**src/rtl/sccb_write_arbiter_if.sv**
```systemverilog
// Requester and i2c_top side signals of the SCCB write arbiter.
// master: the arbiter; slave: requesters plus the i2c_top master.
interface sccb_write_arbiter_if #(
  parameter int NUM_REQ = 2
) ();
  logic [NUM_REQ-1:0]   req_valid;
  logic [8*NUM_REQ-1:0] req_addr;
  logic [8*NUM_REQ-1:0] req_data;
  logic [NUM_REQ-1:0]   req_done;
  logic [NUM_REQ-1:0]   req_err;
  logic [NUM_REQ-1:0]   grant;
  logic                 busy;
  logic                 i2c_start;
  logic                 i2c_stop;
  logic [7:0]           i2c_wr_data;
  logic [1:0]           i2c_ack;
  logic [3:0]           i2c_state;

  modport master (
    input  req_valid, req_addr, req_data,
    input  i2c_ack, i2c_state,
    output req_done, req_err, grant, busy,
    output i2c_start, i2c_stop, i2c_wr_data
  );

  modport slave (
    output req_valid, req_addr, req_data,
    output i2c_ack, i2c_state,
    input  req_done, req_err, grant, busy,
    input  i2c_start, i2c_stop, i2c_wr_data
  );
endinterface

```
**src/rtl/sccb_write_arbiter.sv**
```systemverilog
// Round-robin SCCB register-write arbiter in front of i2c_top.
// Define SCCB_RETRY_EN to retry NACK/timeout up to MAX_RETRY times.
module sccb_write_arbiter #(
  parameter int         NUM_REQ        = 2,
  parameter logic [7:0] SLAVE_ADDR     = 8'h42,
  parameter int         GAP_CYCLES     = 65536,
  parameter int         TIMEOUT_CYCLES = 262144,
  parameter int         MAX_RETRY      = 3
) (
  input logic clk_100,
  input logic rst_n,
  sccb_write_arbiter_if.master bus
);
  localparam int PW = (NUM_REQ > 1) ? $clog2(NUM_REQ) : 1;
  localparam int TW = $clog2(TIMEOUT_CYCLES + 1);
  localparam int GW = $clog2(GAP_CYCLES + 1);

  typedef enum logic [2:0] {
    S_IDLE, S_START, S_ADDR, S_DATA, S_STOP, S_GAP
  } state_t;

  state_t             state_q, state_d;
  logic [PW-1:0]      ptr_q, ptr_d;
  logic [NUM_REQ-1:0] grant_q, grant_d;
  logic [NUM_REQ-1:0] done_q, done_d;
  logic [NUM_REQ-1:0] err_q, err_d;
  logic               busy_q, busy_d;
  logic [7:0]         addr_q, addr_d;
  logic [7:0]         data_q, data_d;
  logic [TW-1:0]      tmo_q, tmo_d;
  logic [GW-1:0]      gap_q, gap_d;
`ifdef SCCB_RETRY_EN
  localparam int RW = $clog2(MAX_RETRY + 1) + 1;
  logic [RW-1:0]      rty_q, rty_d;
  logic               again_q, again_d;
`endif

  logic          start_c, stop_c, arb_c, fail_c;
  logic [7:0]    wr_c;
  logic          pick_ok;
  logic [PW-1:0] pick_idx;
  logic [PW:0]   j;

  // Smallest offset after the pointer wins, so it is assigned last.
  always_comb begin
    pick_ok  = 1'b0;
    pick_idx = ptr_q;
    j        = '0;
    for (int k = NUM_REQ; k >= 1; k--) begin
      j = {1'b0, ptr_q} + (PW+1)'(k);
      if (j >= (PW+1)'(NUM_REQ))
        j = j - (PW+1)'(NUM_REQ);
      if (bus.req_valid[j[PW-1:0]]) begin
        pick_ok  = 1'b1;
        pick_idx = j[PW-1:0];
      end
    end
  end

  always_comb begin
    state_d = state_q;
    ptr_d   = ptr_q;
    grant_d = grant_q;
    busy_d  = busy_q;
    addr_d  = addr_q;
    data_d  = data_q;
    tmo_d   = tmo_q;
    gap_d   = gap_q;
    done_d  = '0;
    err_d   = '0;
    start_c = 1'b0;
    stop_c  = 1'b0;
    wr_c    = 8'h00;
    arb_c   = 1'b0;
    fail_c  = 1'b0;
`ifdef SCCB_RETRY_EN
    rty_d   = rty_q;
    again_d = again_q;
`endif
    unique case (state_q)
      S_IDLE: arb_c = 1'b1;
      S_START: begin
        start_c = 1'b1;
        wr_c    = SLAVE_ADDR;
        tmo_d   = '0;
        state_d = S_ADDR;
      end
      S_ADDR, S_DATA, S_STOP: begin
        tmo_d = bus.i2c_ack[1] ? '0 : tmo_q + TW'(1);
        if (bus.i2c_ack == 2'b11) begin
          unique case (state_q)
            S_ADDR: begin
              wr_c    = addr_q;
              state_d = S_DATA;
            end
            S_DATA: begin
              wr_c    = data_q;
              state_d = S_STOP;
            end
            default: begin
              stop_c  = 1'b1;
              done_d  = grant_q;
              grant_d = '0;
              gap_d   = '0;
              state_d = S_GAP;
`ifdef SCCB_RETRY_EN
              rty_d   = '0;
`endif
            end
          endcase
        end else if (bus.i2c_ack == 2'b10 ||
                     tmo_q == TW'(TIMEOUT_CYCLES - 1)) begin
          stop_c = 1'b1;
          fail_c = 1'b1;
        end
      end
      S_GAP: begin
        gap_d = gap_q + GW'(1);
        if (gap_q == GW'(GAP_CYCLES - 1)) begin
`ifdef SCCB_RETRY_EN
          if (again_q) begin
            again_d = 1'b0;
            state_d = S_START;
          end else begin
            busy_d  = 1'b0;
            state_d = S_IDLE;
            arb_c   = 1'b1;
          end
`else
          busy_d  = 1'b0;
          state_d = S_IDLE;
          arb_c   = 1'b1;
`endif
        end
      end
      default: state_d = S_IDLE;
    endcase

    if (fail_c) begin
      state_d = S_GAP;
      gap_d   = '0;
`ifdef SCCB_RETRY_EN
      if (rty_q < RW'(MAX_RETRY)) begin
        rty_d   = rty_q + RW'(1);
        again_d = 1'b1;
      end else begin
        rty_d   = '0;
        done_d  = grant_q;
        err_d   = grant_q;
        grant_d = '0;
      end
`else
      done_d  = grant_q;
      err_d   = grant_q;
      grant_d = '0;
`endif
    end

    if (arb_c && pick_ok && bus.i2c_state == 4'd0) begin
      grant_d = NUM_REQ'(1) << pick_idx;
      busy_d  = 1'b1;
      ptr_d   = pick_idx;
      addr_d  = bus.req_addr[int'(pick_idx)*8 +: 8];
      data_d  = bus.req_data[int'(pick_idx)*8 +: 8];
      state_d = S_START;
    end
  end

  always_ff @(posedge clk_100 or negedge rst_n) begin
    if (!rst_n) begin
      state_q <= S_IDLE;
      ptr_q   <= PW'(NUM_REQ - 1);
      grant_q <= '0;
      done_q  <= '0;
      err_q   <= '0;
      busy_q  <= 1'b0;
      addr_q  <= '0;
      data_q  <= '0;
      tmo_q   <= '0;
      gap_q   <= '0;
`ifdef SCCB_RETRY_EN
      rty_q   <= '0;
      again_q <= 1'b0;
`endif
    end else begin
      state_q <= state_d;
      ptr_q   <= ptr_d;
      grant_q <= grant_d;
      done_q  <= done_d;
      err_q   <= err_d;
      busy_q  <= busy_d;
      addr_q  <= addr_d;
      data_q  <= data_d;
      tmo_q   <= tmo_d;
      gap_q   <= gap_d;
`ifdef SCCB_RETRY_EN
      rty_q   <= rty_d;
      again_q <= again_d;
`endif
    end
  end

  assign bus.i2c_start   = start_c;
  assign bus.i2c_stop    = stop_c;
  assign bus.i2c_wr_data = wr_c;
  assign bus.req_done    = done_q;
  assign bus.req_err     = err_q;
  assign bus.grant       = grant_q;
  assign bus.busy        = busy_q;
endmodule

```
**src/flat_wrapper.sv**
```systemverilog
// flat-port wrapper written by rule: the top's interface ports become plain ports
module sccb_write_arbiter_flat 
#(
  parameter int         NUM_REQ        = 2,
  parameter logic [7:0] SLAVE_ADDR     = 8'h42,
  parameter int         GAP_CYCLES     = 65536,
  parameter int         TIMEOUT_CYCLES = 262144,
  parameter int         MAX_RETRY      = 3
)
  (clk_100, rst_n, bus_req_valid, bus_req_addr, bus_req_data, bus_i2c_ack, bus_i2c_state, bus_req_done, bus_req_err, bus_grant, bus_busy, bus_i2c_start, bus_i2c_stop, bus_i2c_wr_data);
  sccb_write_arbiter_if #(.NUM_REQ(NUM_REQ)) bus_i ();
  input logic clk_100;
  input logic rst_n;
  input wire logic [$bits(bus_i.req_valid)-1:0] bus_req_valid;
  input wire logic [$bits(bus_i.req_addr)-1:0] bus_req_addr;
  input wire logic [$bits(bus_i.req_data)-1:0] bus_req_data;
  input wire logic [$bits(bus_i.i2c_ack)-1:0] bus_i2c_ack;
  input wire logic [$bits(bus_i.i2c_state)-1:0] bus_i2c_state;
  output wire logic [$bits(bus_i.req_done)-1:0] bus_req_done;
  output wire logic [$bits(bus_i.req_err)-1:0] bus_req_err;
  output wire logic [$bits(bus_i.grant)-1:0] bus_grant;
  output wire logic [$bits(bus_i.busy)-1:0] bus_busy;
  output wire logic [$bits(bus_i.i2c_start)-1:0] bus_i2c_start;
  output wire logic [$bits(bus_i.i2c_stop)-1:0] bus_i2c_stop;
  output wire logic [$bits(bus_i.i2c_wr_data)-1:0] bus_i2c_wr_data;
  assign bus_i.req_valid = bus_req_valid;
  assign bus_i.req_addr = bus_req_addr;
  assign bus_i.req_data = bus_req_data;
  assign bus_i.i2c_ack = bus_i2c_ack;
  assign bus_i.i2c_state = bus_i2c_state;
  assign bus_req_done = bus_i.req_done;
  assign bus_req_err = bus_i.req_err;
  assign bus_grant = bus_i.grant;
  assign bus_busy = bus_i.busy;
  assign bus_i2c_start = bus_i.i2c_start;
  assign bus_i2c_stop = bus_i.i2c_stop;
  assign bus_i2c_wr_data = bus_i.i2c_wr_data;
  sccb_write_arbiter #(.NUM_REQ(NUM_REQ), .SLAVE_ADDR(SLAVE_ADDR), .GAP_CYCLES(GAP_CYCLES), .TIMEOUT_CYCLES(TIMEOUT_CYCLES), .MAX_RETRY(MAX_RETRY)) u_core (.clk_100(clk_100), .rst_n(rst_n), .bus(bus_i));
endmodule
```
**config.mk**
```make
export PLATFORM = ihp-sg13g2
export DESIGN_NAME = sccb_write_arbiter_flat
export DESIGN_NICKNAME = d
export VERILOG_FILES = /design/src/rtl/sccb_write_arbiter_if.sv /design/src/rtl/sccb_write_arbiter.sv /design/src/flat_wrapper.sv
export SDC_FILE = /design/constraint.sdc
export NUM_CORES = 1
export LEC_CHECK = 0
export ABC_AREA = 1
export BUFFER_PORTS_ARGS = -buffer_cell sg13g2_buf_2
export CAP_MARGIN = 20
export CORE_UTILIZATION = 57
export DETAILED_ROUTE_END_ITERATION = 7
export PLACE_DENSITY = 0.82
export SYNTH_ARGS = -nofsm -noshare
export SYNTH_HDL_FRONTEND = slang
export SYNTH_SLANG_ARGS = --single-unit
export TNS_END_PERCENT = 5
```
**constraint.sdc**
```tcl
create_clock -name clk_100 -period 2.5 [get_ports clk_100]
set_input_delay 0.375 -clock clk_100 [delete_from_list [all_inputs] [get_ports clk_100]]
set_output_delay 0.375 -clock clk_100 [all_outputs]
set_load 0.005 [all_outputs]
```
Word-level counts from Yosys, hierarchy flattened

Cells that the tools add are included.

Register bits after elaboration: 63
Bits in latches: 0
Bits in writable memories: 0
Bits in read-only memories: 0
Output and inout bits: 17
Logic and storage cells: 102
Memories kept: 0

$add $sub $neg: 6
$mul: 0
Divide/modulo/power cells: 0
Order comparisons: 4
Eq/ne operators: 15
Shift-type cells: 3
Mux-type cells: 47
Bitwise logic cells: 0
Reductions and logical operators: 17

Operator list:

| operator                                               | number |
|---|---|
| two-way mux 17 bit                                     | 3 |
| one-hot mux 19 bit (2 select lines)                    | 1 |
| one-hot mux 17 bit (2 select lines)                    | 1 |
| one-hot mux 8 bit (2 select lines)                     | 2 |
| variable part select 16 x 5 -> 8 bit                   | 2 |
| two-way mux 1 bit                                      | 21 |
| two-way mux 2 bit                                      | 10 |
| adder 19 x 1 -> 19 bit (second input constant)         | 1 |
| equality test 19 x 18 -> 1 bit (second input constant) | 1 |
| two-way mux 19 bit                                     | 1 |
| adder 17 x 1 -> 17 bit (second input constant)         | 1 |
| equality test 17 x 16 -> 1 bit (second input constant) | 1 |
| two-way mux 3 bit                                      | 4 |
| one-hot mux 3 bit (4 select lines)                     | 1 |
| != test 3 x 1 -> 1 bit (second input constant)         | 3 |
| AND reduction 3 bit                                    | 3 |
| nonzero test 3 bit                                     | 3 |
| two-way mux 8 bit                                      | 1 |
| != test 4 x 1 -> 1 bit (second input constant)         | 2 |
| equality test 3 x 2 -> 1 bit (second input constant)   | 2 |
| equality test 3 bit (second input constant)            | 2 |
| one-hot mux 3 bit (2 select lines)                     | 1 |
| nonzero test 2 bit                                     | 3 |
| equality test 2 bit (second input constant)            | 2 |
| other kinds (16)                                       | 20 |

Logic depth before layout (Yosys ltp)

Gate-level depths: netlist (run 1).

Word-level depth: 11
Gate-level depth with buffers: 21
Mapped depth without buffers: 21

Worst setup path after synthesis (run 1)

No wires, ideal clock.

Path kind: reg-to-output
Start point: reg u_core.tmo_q[1]
End point: out bus_i2c_stop
Arrival time: 1.636 ns
Data required time: 2.125 ns
Path slack: 0.489 ns
Cell stages (with the launch flop): 13
Buffers on the path: 0
Cells stage by stage: dfrbpq_1 nand2_2 nor3_2 nand4_1 nor3_2 nand3_1 nor3_2 nand3_1 nor3_2 nand3_1 nand2_2 nand3_1 o21ai_1

Word-level cells in the longest chain between the ends: 5

Ends and longest elaborated chain:

| item                           | line                      | RTL |
|---|---|---|
| start, declared                | sccb_write_arbiter.sv:30  | `logic [TW-1:0] tmo_q, tmo_d;` |
| start signal, assigned         | sccb_write_arbiter.sv:194 | `tmo_q <= tmo_d;` |
| equality test 19 x 18 -> 1 bit | sccb_write_arbiter.sv:112 | `tmo_q == TW'(TIMEOUT_CYCLES - 1)) begin` |
| logical OR 1 bit               | sccb_write_arbiter.sv:111 | `end else if (bus.i2c_ack == 2'b10 \|\|` |
| two-way mux 1 bit              | sccb_write_arbiter.sv:111 |  |
| two-way mux 1 bit              | sccb_write_arbiter.sv:90  | `if (bus.i2c_ack == 2'b11) begin` |
| two-way mux 1 bit              | sccb_write_arbiter.sv:80  | `unique case (state_q)` |
| end, declared                  | flat_wrapper.sv:24        | `output wire logic [$bits(bus_i.i2c_stop)-1:0] bus_i2c_stop;` |

No other way between the ends.

Worst setup path after layout (run 1)

Start point: reg u_core.tmo_q[0]
End point: out bus_i2c_stop

Same word-level chain as after synthesis.

==> summary.md, run 1 <==
| Metric | Value |
|---|---|
| Status | finished with violations |
| Failing checks | fanout limit |
| Area of the multi-input gates | 2480 um^2 |
| Worst reg2reg path startpoint | u_core.gap_q[0] |
| # rows | 26 |
| Area Growth Syn to Fin | 17.9% |
| Worst-Skew Late Latency | 330 ps |
| Starting Density | 0.599 |
| Initial antenna violation count | 0 |
| Critical path's top delay family | simple AND/OR/NAND/NOR gates |
| Vias | 2,915 |
| Total core area | 10,000 um^2 |
| R2R setup slack | 200 ps |
| Num CTS Buffers | 17 |
| P_leak | 230 nW |
| Final wirelength | 10,800 um |
| Worst-path fanout max | 4 |
| Setup crit start kind | flop |
| Vias in the first global route | 2,973 |
| Commonest non-fill, non-tap cell in the layout | nand2_1 |
| Most frequent cells in the layout | nand2_1, dfrbpq_1, buf_2, inv_1 |
| CTS max path bufs | 2 |
| Yosys warns | 1 |
| Max-fanout violation count | 1 |
| Top Ports | 59 |
| Post-DP Area | 6620 um^2 |
| Worst path bufs/invs | 1 |
| DR WL Metal4 | 265 um |
| Ratio of final minimum period to clock period | 0.987 |
| Worst relative slew slack | 0.867 |
| Register area | 3090 um^2 |
| Fmax | 405 MHz |
| WL Metal3 | 4560 um |
| Max stage delay on crit path | 190 ps |
| Post-DP HPWL | 8110 um |
| DRT iter0 DRCs | 214 |
| Tap cells | 0 |
| Layout fillers | 465 |
| DP Cell Count | 491 |
| Path type of the worst setup path | flop to output port |
| Max_cap viols | 0 |
| CTS tree | built |
| WL Metal2 | 5920 um |
| GRT Overall Usage | 0.0794 |
| Crit-path cells | nand2_2 > nor3_2 > nand4_1 > nor3_2 > nand3_1 > nor3_2 > nand3_1 > nor3_2 > nand3_1 > nand2_2 > nand3_1 > o21ai_1 > buf_2 |
| Arrival @ worst endpoint | 2090 ps |
| Final instance area | 7100 um^2 |
| Final core occ | 0.707 |
| Slew Limit Fails | 0 |
| Mean Syn Cell Area | 14.6 um^2 |
| DR DRC count | 0 |
| First drt pass iteration count | 4 |
| Mapped Area | 6020 um^2 |
| Die Area | 19,000 um^2 |
| Worst vdd ir | 4310 uV |
| Post-DR wirelength/cell | 20.7 um |
| Nets | 563 |
| Vias per Instance | 5.61 |
| DIE HEIGHT | 138 um |
| N_diodes | 0 |
| First-pass GRT wire length | 17,300 um |
| Clock Sinks | 63 |
| Syn nets | 456 |
| Final worst path period need | 2470 ps |
| Port Buffers | 58 |
| Clock-pin slew on the worst setup and hold paths | 30 ps |
| Final Hold Fails | 0 |
| Post-route ant nets | 0 |
| Hold-critical path endpoint | u_core.addr_q[2] |
| Setup violators final | 0 |
| Hold Crit Class | input port to flop |
| CP endpoint kind | output port |
| Synth unique cells | 23 |
| Flop and latch count out of synthesis | 63 |
| CTS Hold Buffers Added | 0 |
| Syn Inst Count | 414 |
| Hold_ws | 216 ps |
| Fraction of layout cells with a size suffix above 1 | 0.235 |
| Slowest cell on the critical path | dfrbpq_2 |
| Finished Layout Cells | 520 |
| Largest net degree at the start of global routing | 17 |
| Req. time, crit path | 2120 ps |
| RR Endpoint | u_core.bus.grant[0] |
| Cells on worst reg2reg path | 23 |
| Seq/Total Area, Yosys | 0.512 |
| CTS root buffer | buf_4 |
| Hold depth | 3 |
| PD cells | 429 nW/um^2 |
| Width of the die | 138 um |
| Global route overflow | 0 |
| Hold Crit Start | bus_req_addr[10] |
| Worst-margin pin slew | 334 ps |
| RSZ-0062 raised after global routing | yes |
| Clock Skew | 5.48 ps |
| Gpl congestion | 0.551 |
| H-Tree Depth | 4 |
## per-stage QoR
step	worst slack, ps	power [W]	setup TNS (ps)
after detailed placement	209	0.00229	0
after global routing	-151	0.00320	-183
after CTS	16.1	0.00305	0
after floorplan	489	0.00214	0
after global placement	296	0.00227	0
final	31.7	0.00305	0
## registers in the layout, summed over array words and instances (netlist names)
signal,count
u_core.bus.req_err,2
u_core.addr_q,8
u_core.state_q,3
u_core.bus.busy,1
u_core.bus.grant,2
u_core.gap_q,17
u_core.data_q,8
u_core.tmo_q,19
u_core.bus.req_done,2
u_core.ptr_q,1
## how the worst max path moves through the flow
stage / depth (start not counted) / endpoint / startpoint
global route: 13 / bus_i2c_stop / u_core.tmo_q[0]
global placement: 13 / bus_i2c_stop / u_core.tmo_q[1]
CTS: 13 / bus_i2c_stop / u_core.tmo_q[1]
finish: 13 / bus_i2c_stop / u_core.tmo_q[0]
floorplan: 12 / bus_i2c_stop / u_core.tmo_q[1]
detailed placement: 13 / bus_i2c_stop / u_core.tmo_q[1]
## cell type report
type,instances,area share
Timing Repair Buffer,98,0.115
Clock inverter,1,0.000766
Sequential cell,63,0.435
Clock buffer,17,0.0552
Multi-Input combinational cell,284,0.350
Inverter,57,0.0437
## synth_stat cells, drive strengths merged
cell / instances / share of area
a21o: 1 / 0.0021
a21oi: 19 / 0.029
a22oi: 14 / 0.025
and2: 2 / 0.0030
buf: 10 / 0.024
dfrbpq: 63 / 0.51
inv: 57 / 0.052
nand2: 126 / 0.17
nand2b: 10 / 0.015
nand3: 38 / 0.057
nand4: 2 / 0.0036
nor2: 37 / 0.049
nor2b: 3 / 0.0051
nor3: 9 / 0.018
o21ai: 23 / 0.035
## worst reg2reg max path, delay by kind of cell, from the launching register on
kind / cells / stage delay [ps]
buffers and inverters: 2 / 280
DFF: 1 / 210
and+or+nand+nor: 21 / 1690
## power breakdown
| group | switching, W | total [W] | internal, W |
|---|---|---|---|
| combinational | 0.000390 | 0.000594 | 0.000204 |
| clock | 0.000269 | 0.000751 | 0.000482 |
| sequential | 0.0000707 | 0.00170 | 0.00163 |
## routing by layer
layer,share of wire,global-route usage
Metal5,0.0022,0
Metal4,0.025,0
Metal3,0.42,0.126
Metal2,0.55,0.201
## logic make-up (layout without fill, tap and decap cells)
family / after synthesis / after routing / share of synthesized area
AOI/OAI and AO/OA: 57 / 57 / 0.0906
buffers and inverters: 67 / 173 / 0.0759
and+or+nand+nor: 227 / 227 / 0.321
DFF: 63 / 63 / 0.512
## timing repair
item | in CTS | in global routing
setup endpoints to repair | 1 | 17
pin swaps | 5 | 10
setup buffers | 4 | 7
resized for setup | 0 | 4
Note: power is estimated with default switching activity, not from simulation.
==> inputs of run 2 (changes only) <==
--- a/config.mk
+++ b/config.mk
@@ -10,7 +10,9 @@
 export CAP_MARGIN = 20
 export CORE_UTILIZATION = 57
 export DETAILED_ROUTE_END_ITERATION = 7
+export MAX_ROUTING_LAYER = Metal4
 export PLACE_DENSITY = 0.82
+export SKIP_LAST_GASP = 1
 export SYNTH_ARGS = -nofsm -noshare
 export SYNTH_HDL_FRONTEND = slang
 export SYNTH_SLANG_ARGS = --single-unit
==> summary.md, run 2 (synthesized netlist as in run 1, its figures left out) <==
| Metric | Value |
|---|---|
| Post-route ant nets | 0 (unchanged) |
| Final TNS setup | 0 ps (unchanged) |
| First drt pass iteration count | 4 (unchanged) |
| CTS max path bufs | 2 (unchanged) |
| Fmax | 404 MHz (-0.39%) |
| Final Hold Fails | 0 (unchanged) |
| CTS root buffer | buf_4 |
| # rows | 26 (unchanged) |
| RR Endpoint | u_core.bus.grant[0] |
| Worst-Skew Late Latency | 330 ps (about the same) |
| CP endpoint kind | output port |
| Comb pwr share | 0.195 (about the same) |
| CTS tree | built |
| Ratio of final minimum period to clock period | 0.991 (+0.00383) |
| Area Growth Syn to Fin | 17.8% (about the same) |
| Clock Power Share | 0.247 (about the same) |
| Status | finished with violations |
| Worst-path fanout max | 4 (unchanged) |
| Req. time, crit path | 2120 ps (about the same) |
| Max FFs per register | 19 (unchanged) |
| Clock Skew | 7.18 ps (+1.71 ps) |
| Starting Density | 0.599 (unchanged) |
| Setup WS post-layout | 22.1 ps (-9.58 ps) |
| Pre-CTS setup slack | 209 ps (unchanged) |
| DR DRC count | 0 (unchanged) |
| Cells on worst reg2reg path | 23 (unchanged) |
| Total core area | 10,000 um^2 (unchanged) |
| Biggest register | u_core.tmo_q |
| Vias in the first global route | 2,978 (+0.17%) |
| Worst relative slew slack | 0.867 (about the same) |
| Int Power | 0.00232 W (about the same) |
| Setup crit start kind | flop |
| N_diodes | 0 (unchanged) |
| Most frequent cells in the layout | nand2_1, dfrbpq_1, buf_2, inv_1 |
| Global route overflow | 0 (unchanged) |
| Max_cap viols | 0 (unchanged) |
| Gpl congestion | 0.690 (+25%) |
| Sequential share of power | 0.558 (about the same) |
| Slew Limit Fails | 0 (unchanged) |
| Post-DR wirelength/cell | 20.6 um (-0.32%) |
| Hold Crit Class | input port to flop |
| Path type of the worst setup path | flop to output port |
| P_leak | 230 nW (about the same) |
| H-Tree Depth | 4 (unchanged) |
| Hold-critical path endpoint | u_core.addr_q[2] |
| Tot Pwr | 0.00305 W (about the same) |
| Initial antenna violation count | 0 (unchanged) |
| Failing checks | fanout limit |
| Largest net degree at the start of global routing | 17 (unchanged) |
| Vias | 2,937 (+0.75%) |
| Fraction of layout cells with a size suffix above 1 | 0.233 (-0.00192) |
| Post-DP HPWL | 8110 um (unchanged) |
| CTS Hold Buffers Added | 0 (unchanged) |
| Port Buffers | 58 (unchanged) |
| Top flop regs | u_core.tmo_q (19), u_core.gap_q (17) |
| GRT Overall Usage | 0.111 (+0.0315) |
| Worst-margin pin slew | 333 ps (-1.20 ps) |
| Clock-pin slew on the worst setup and hold paths | 30 ps (about the same) |
| RSZ-0062 raised after global routing | yes |
| Vias per Instance | 5.65 (+0.75%) |
| Worst vdd ir | 4250 uV (-1.4%) |
| Commonest non-fill, non-tap cell in the layout | nand2_1 |
| Max-fanout violation count | 1 (unchanged) |
| Nets | 563 (unchanged) |
| DIE HEIGHT | 138 um (unchanged) |
| Hold depth | 3 (unchanged) |
| Sw frac | 0.240 (+0.000661) |
| Switching power | 0.000732 W (+0.37%) |
| Setup violators final | 0 (unchanged) |
| First-pass GRT wire length | 17,400 um (+0.29%) |
| R2R setup slack | 200 ps (about the same) |
| Tap cells | 0 (unchanged) |
| Width of the die | 138 um (unchanged) |
| Hold Crit Start | bus_req_addr[10] |
| DRT iter0 DRCs | 183 (-14%) |
| Top Ports | 59 (unchanged) |
| Arrival @ worst endpoint | 2100 ps (about the same) |
| Worst reg2reg path startpoint | u_core.gap_q[1] |
| Final wirelength | 10,700 um (-0.32%) |
| Num CTS Buffers | 17 (unchanged) |
| Die Area | 19,000 um^2 (unchanged) |
| PD cells | 429 nW/um^2 (+0.15%) |
| Final worst path period need | 2480 ps (+9.58 ps) |
| Clock Sinks | 63 (unchanged) |
## run 2: cell count changes in the layout (fill, tap and decap cells not counted)
cell / before / now
nor2_1: 29 / 30
nor2_2: 8 / 7
## run 2: worst max-delay path by stage
| stage | start | to | slack (ps) | depth (start not counted) |
|---|---|---|---|---|
| global route | u_core.tmo_q[0] | bus_i2c_stop | -150 | 13 |
| detailed placement | u_core.tmo_q[1] | bus_i2c_stop | 210 | 13 |
| global placement | u_core.tmo_q[1] | bus_i2c_stop | 300 | 13 |
| finish | u_core.tmo_q[0] | bus_i2c_stop | 20 | 13 |
| CTS | u_core.tmo_q[1] | bus_i2c_stop | 20 | 13 |
| floorplan | u_core.tmo_q[1] | bus_i2c_stop | 490 | 12 |
## run 2: final cells by class
| class | count | area (um^2) |
|---|---|---|
| Clock buffer | 17 | 392 |
| Clock inverter | 1 | 5.44 |
| Fill cell | 466 | 2950 |
| Inverter | 57 | 310 |
| Multi-Input combinational cell | 284 | 2480 |
| Sequential cell | 63 | 3090 |
| Timing Repair Buffer | 98 | 820 |
## run 2: worst max-delay path: stages, from the launching register on
cell	delay, ps
dfrbpq_2	190
nand2_2	80
nor3_2	130
nand4_1	170
nor3_2	140
nand3_1	130
nor3_2	150
nand3_1	130
nor3_2	140
nand3_1	170
nand2_2	70
nand3_1	100
o21ai_1	80
buf_2	110
## run 2: through the flow
step,area [um^2],instances,hold WS [ps],util
final,7100,520,214,0.706
after global placement,6620,491,276,0.658
after CTS,7040,513,201,0.701
after floorplan,6020,414,262,-
after global routing,7100,520,192,0.706
after detailed placement,6620,491,282,0.658
## run 2: power groups by stage
stage,sequential [W],combinational (W),clock (W)
after floorplan,0.00169,0.000455,0
after global placement,0.00170,0.000571,0
after detailed placement,0.00171,0.000581,0
after CTS,0.00170,0.000587,0.000765
after global routing,0.00171,0.000684,0.000807
final,0.00170,0.000595,0.000754
## run 2: timing repair
item                                    CTS  global route
setup buffers                             4             7
pin swaps                                 5            10
endpoints found under the setup margin    1            16
resized for setup                         0             3
## run 2: per-layer routing
metal / track usage / vias to the layer above / wire length, um
Metal1: - / 1591 / -
Metal2: 0.203 / 1277 / 5800
Metal3: 0.125 / 69 / 4630
Metal4: 0 / 0 / 303
Metal5: - / - / 0
==> inputs of run 3 (changes only) <==
--- a/config.mk
+++ b/config.mk
@@ -8,10 +8,10 @@
 export ABC_AREA = 1
 export BUFFER_PORTS_ARGS = -buffer_cell sg13g2_buf_2
 export CAP_MARGIN = 20
-export CORE_UTILIZATION = 57
+export CORE_UTILIZATION = 50
 export DETAILED_ROUTE_END_ITERATION = 7
 export MAX_ROUTING_LAYER = Metal4
-export PLACE_DENSITY = 0.82
+export PLACE_DENSITY = 0.73
 export SKIP_LAST_GASP = 1
 export SYNTH_ARGS = -nofsm -noshare
 export SYNTH_HDL_FRONTEND = slang
==> summary.md, run 3 (synthesized netlist as in run 1, its figures left out) <==
| Metric | Value |
|---|---|
| Post-DP Area | 6610 um^2 (about the same) |
| RSZ-0062 raised after global routing | yes |
| Commonest non-fill, non-tap cell in the layout | nand2_1 |
| First-pass GRT wire length | 18,300 um (+5.0%) |
| Num CTS Buffers | 17 (unchanged) |
| Most frequent cells in the layout | nand2_1, buf_1, buf_2, dfrbpq_1, inv_1 |
| Worst relative slew slack | 0.883 (+0.0160) |
| Req. time, crit path | 2120 ps (about the same) |
| Vias per Instance | 5.52 (-2.3%) |
| Status | finished with violations |
| Max stage delay on crit path | 190 ps (about the same) |
| Width of the die | 145 um (+5.1%) |
| CP endpoint kind | output port |
| Gpl congestion | 0.687 (-0.51%) |
| Worst-path fanout max | 3 (-1) |
| Ratio of final minimum period to clock period | 0.983 (-0.00801) |
| Final worst path period need | 2460 ps (-20.0 ps) |
| Crit-path cells | nand2_2 > nor3_2 > nand4_1 > buf_1 > nor3_2 > nand3_1 > buf_1 > nor3_2 > nand3_1 > nor3_2 > nand3_1 > nand2_2 > nand3_1 > o21ai_1 > buf_2 |
| Worst-Skew Late Latency | 330 ps (about the same) |
| DIE HEIGHT | 145 um (+5.1%) |
| Nets | 612 (+8.7%) |
| Post-DR wirelength/cell | 19.9 um (-3.5%) |
| Post-DP HPWL | 8000 um (-1.3%) |
| # rows | 28 (+7.7%) |
| DRT iter0 DRCs | 168 (-8.2%) |
| Global route overflow | 0 (unchanged) |
| Final wirelength | 11,300 um (+5.6%) |
| Top flop regs | u_core.tmo_q (19), u_core.gap_q (17) |
| Finished Layout Cells | 569 (+9.4%) |
| Clock-pin slew on the worst setup and hold paths | 30 ps (about the same) |
| DP Cell Count | 490 (-0.20%) |
| Starting Density | 0.520 (-0.0794) |
| Vias | 3,140 (+6.9%) |
| DR DRC count | 0 (unchanged) |
| CTS Hold Buffers Added | 0 (unchanged) |
| Max FFs per register | 19 (unchanged) |
| Initial antenna violation count | 0 (unchanged) |
| N_diodes | 0 (unchanged) |
| Port Buffers | 58 (unchanged) |
| Setup WS post-layout | 42.1 ps (+20.0 ps) |
| Top Ports | 59 (unchanged) |
| Slowest cell on the critical path | dfrbpq_2 |
| Worst vdd ir | 6040 uV (+42%) |
| Total core area | 11,600 um^2 (+15%) |
| Max-fanout violation count | 1 (unchanged) |
| Arrival @ worst endpoint | 2080 ps (-20 ps) |
| Clock Sinks | 63 (unchanged) |
| Final instance area | 7460 um^2 (+5.1%) |
| Die Area | 21,000 um^2 (+10%) |
| Hold Crit Class | input port to flop |
| CTS max path bufs | 2 (unchanged) |
| Slew Limit Fails | 0 (unchanged) |
| GRT Overall Usage | 0.104 (-0.00642) |
| P_leak | 296 nW (+29%) |
| Final core occ | 0.644 (-0.0623) |
| Fraction of layout cells with a size suffix above 1 | 0.220 (-0.0130) |
| Clock Skew | 3.07 ps (-4.11 ps) |
| Failing checks | fanout limit |
| CTS tree | built |
| Fmax | 407 MHz (+0.81%) |
| Largest net degree at the start of global routing | 17 (unchanged) |
| H-Tree Depth | 4 (unchanged) |
| Worst-margin pin slew | 293 ps (-40.0 ps) |
| Pre-CTS setup slack | 115 ps (-94.2 ps) |
| Area Growth Syn to Fin | 23.9% |
| CTS root buffer | buf_4 |
| First drt pass iteration count | 4 (unchanged) |
| Vias in the first global route | 3,141 (+5.5%) |
| Biggest register | u_core.tmo_q |
| Post-route ant nets | 0 (unchanged) |
| Final Hold Fails | 0 (unchanged) |
| Setup violators final | 0 (unchanged) |
| Tap cells | 0 (unchanged) |
| Path type of the worst setup path | flop to output port |
| PD cells | 410 nW/um^2 (-4.6%) |
| Max_cap viols | 0 (unchanged) |
| Setup crit start kind | flop |
run 3: cell types whose count changed in the layout (fill, tap and decap cells not counted):
| cell | delta |
|---|---|
| inv_1 | -2 |
| buf_2 | +2 |
| inv_2 | +2 |
| buf_1 | +47 |
run 3: per-layer routing:
metal / wire (um) / track usage / vias up
Metal1: - / - / 1682
Metal2: 5820 / 0.191 / 1369
Metal3: 5010 / 0.116 / 89
Metal4: 506 / 0.00196 / 0
Metal5: 0 / - / -
run 3: per-stage QoR:
step / setup TNS, ps / power (W) / hold WS, ps
after floorplan: 0 / 0.00214 / 262
after global placement: 0 / 0.00228 / 277
after detailed placement: 0 / 0.00229 / 281
after CTS: -3.44 / 0.00305 / 202
after global routing: -736 / 0.00321 / 190
final: 0 / 0.00306 / 216
run 3: worst max-delay path: cells and delay by family, from the launching register on:
| kind | cells | cell delay, ps |
|---|---|---|
| buffers and inverters | 3 | 340 |
| and+or+nand+nor | 11 | 1120 |
| DFF | 1 | 190 |
| AOI/OAI and AO/OA | 1 | 100 |
run 3: final timing paths:
kind	slack, ps	from	cells after the start	end
max reg2reg	130	u_core.tmo_q[0]	30	u_core.tmo_q[8]
max	40	u_core.tmo_q[0]	15	bus_i2c_stop
max in group asynchronous	1570	rst_n	4	u_core.tmo_q[9]
min in group asynchronous	280	rst_n	1	u_core.bus.busy
min reg2reg	290	u_core.gap_q[9]	2	u_core.gap_q[9]
min	220	bus_req_addr[10]	3	u_core.addr_q[2]
run 3: where the power goes:
group | switching, W | internal, W
logic | 0.000388 | 0.000215
registers | 0.0000695 | 0.00163
clock network | 0.000271 | 0.000482
total | 0.000729 | 0.00233
run 3: cell type report:
class | count | area, um^2
fillers | 618 | 4120
flip-flops and latches | 63 | 3090
multi-input cells | 284 | 2480
repair buffers | 147 | 1180
clock buffers | 17 | 392
inverters | 57 | 314
clock inverters | 1 | 5.44
run 3: timing repair:
action | CTS | global route
endpoints found under the setup margin | 1 | 26
setup buffers | 60 | 11
gates resized for setup | 2 | 3
cloned | 0 | 0
pin swaps | 8 | 10
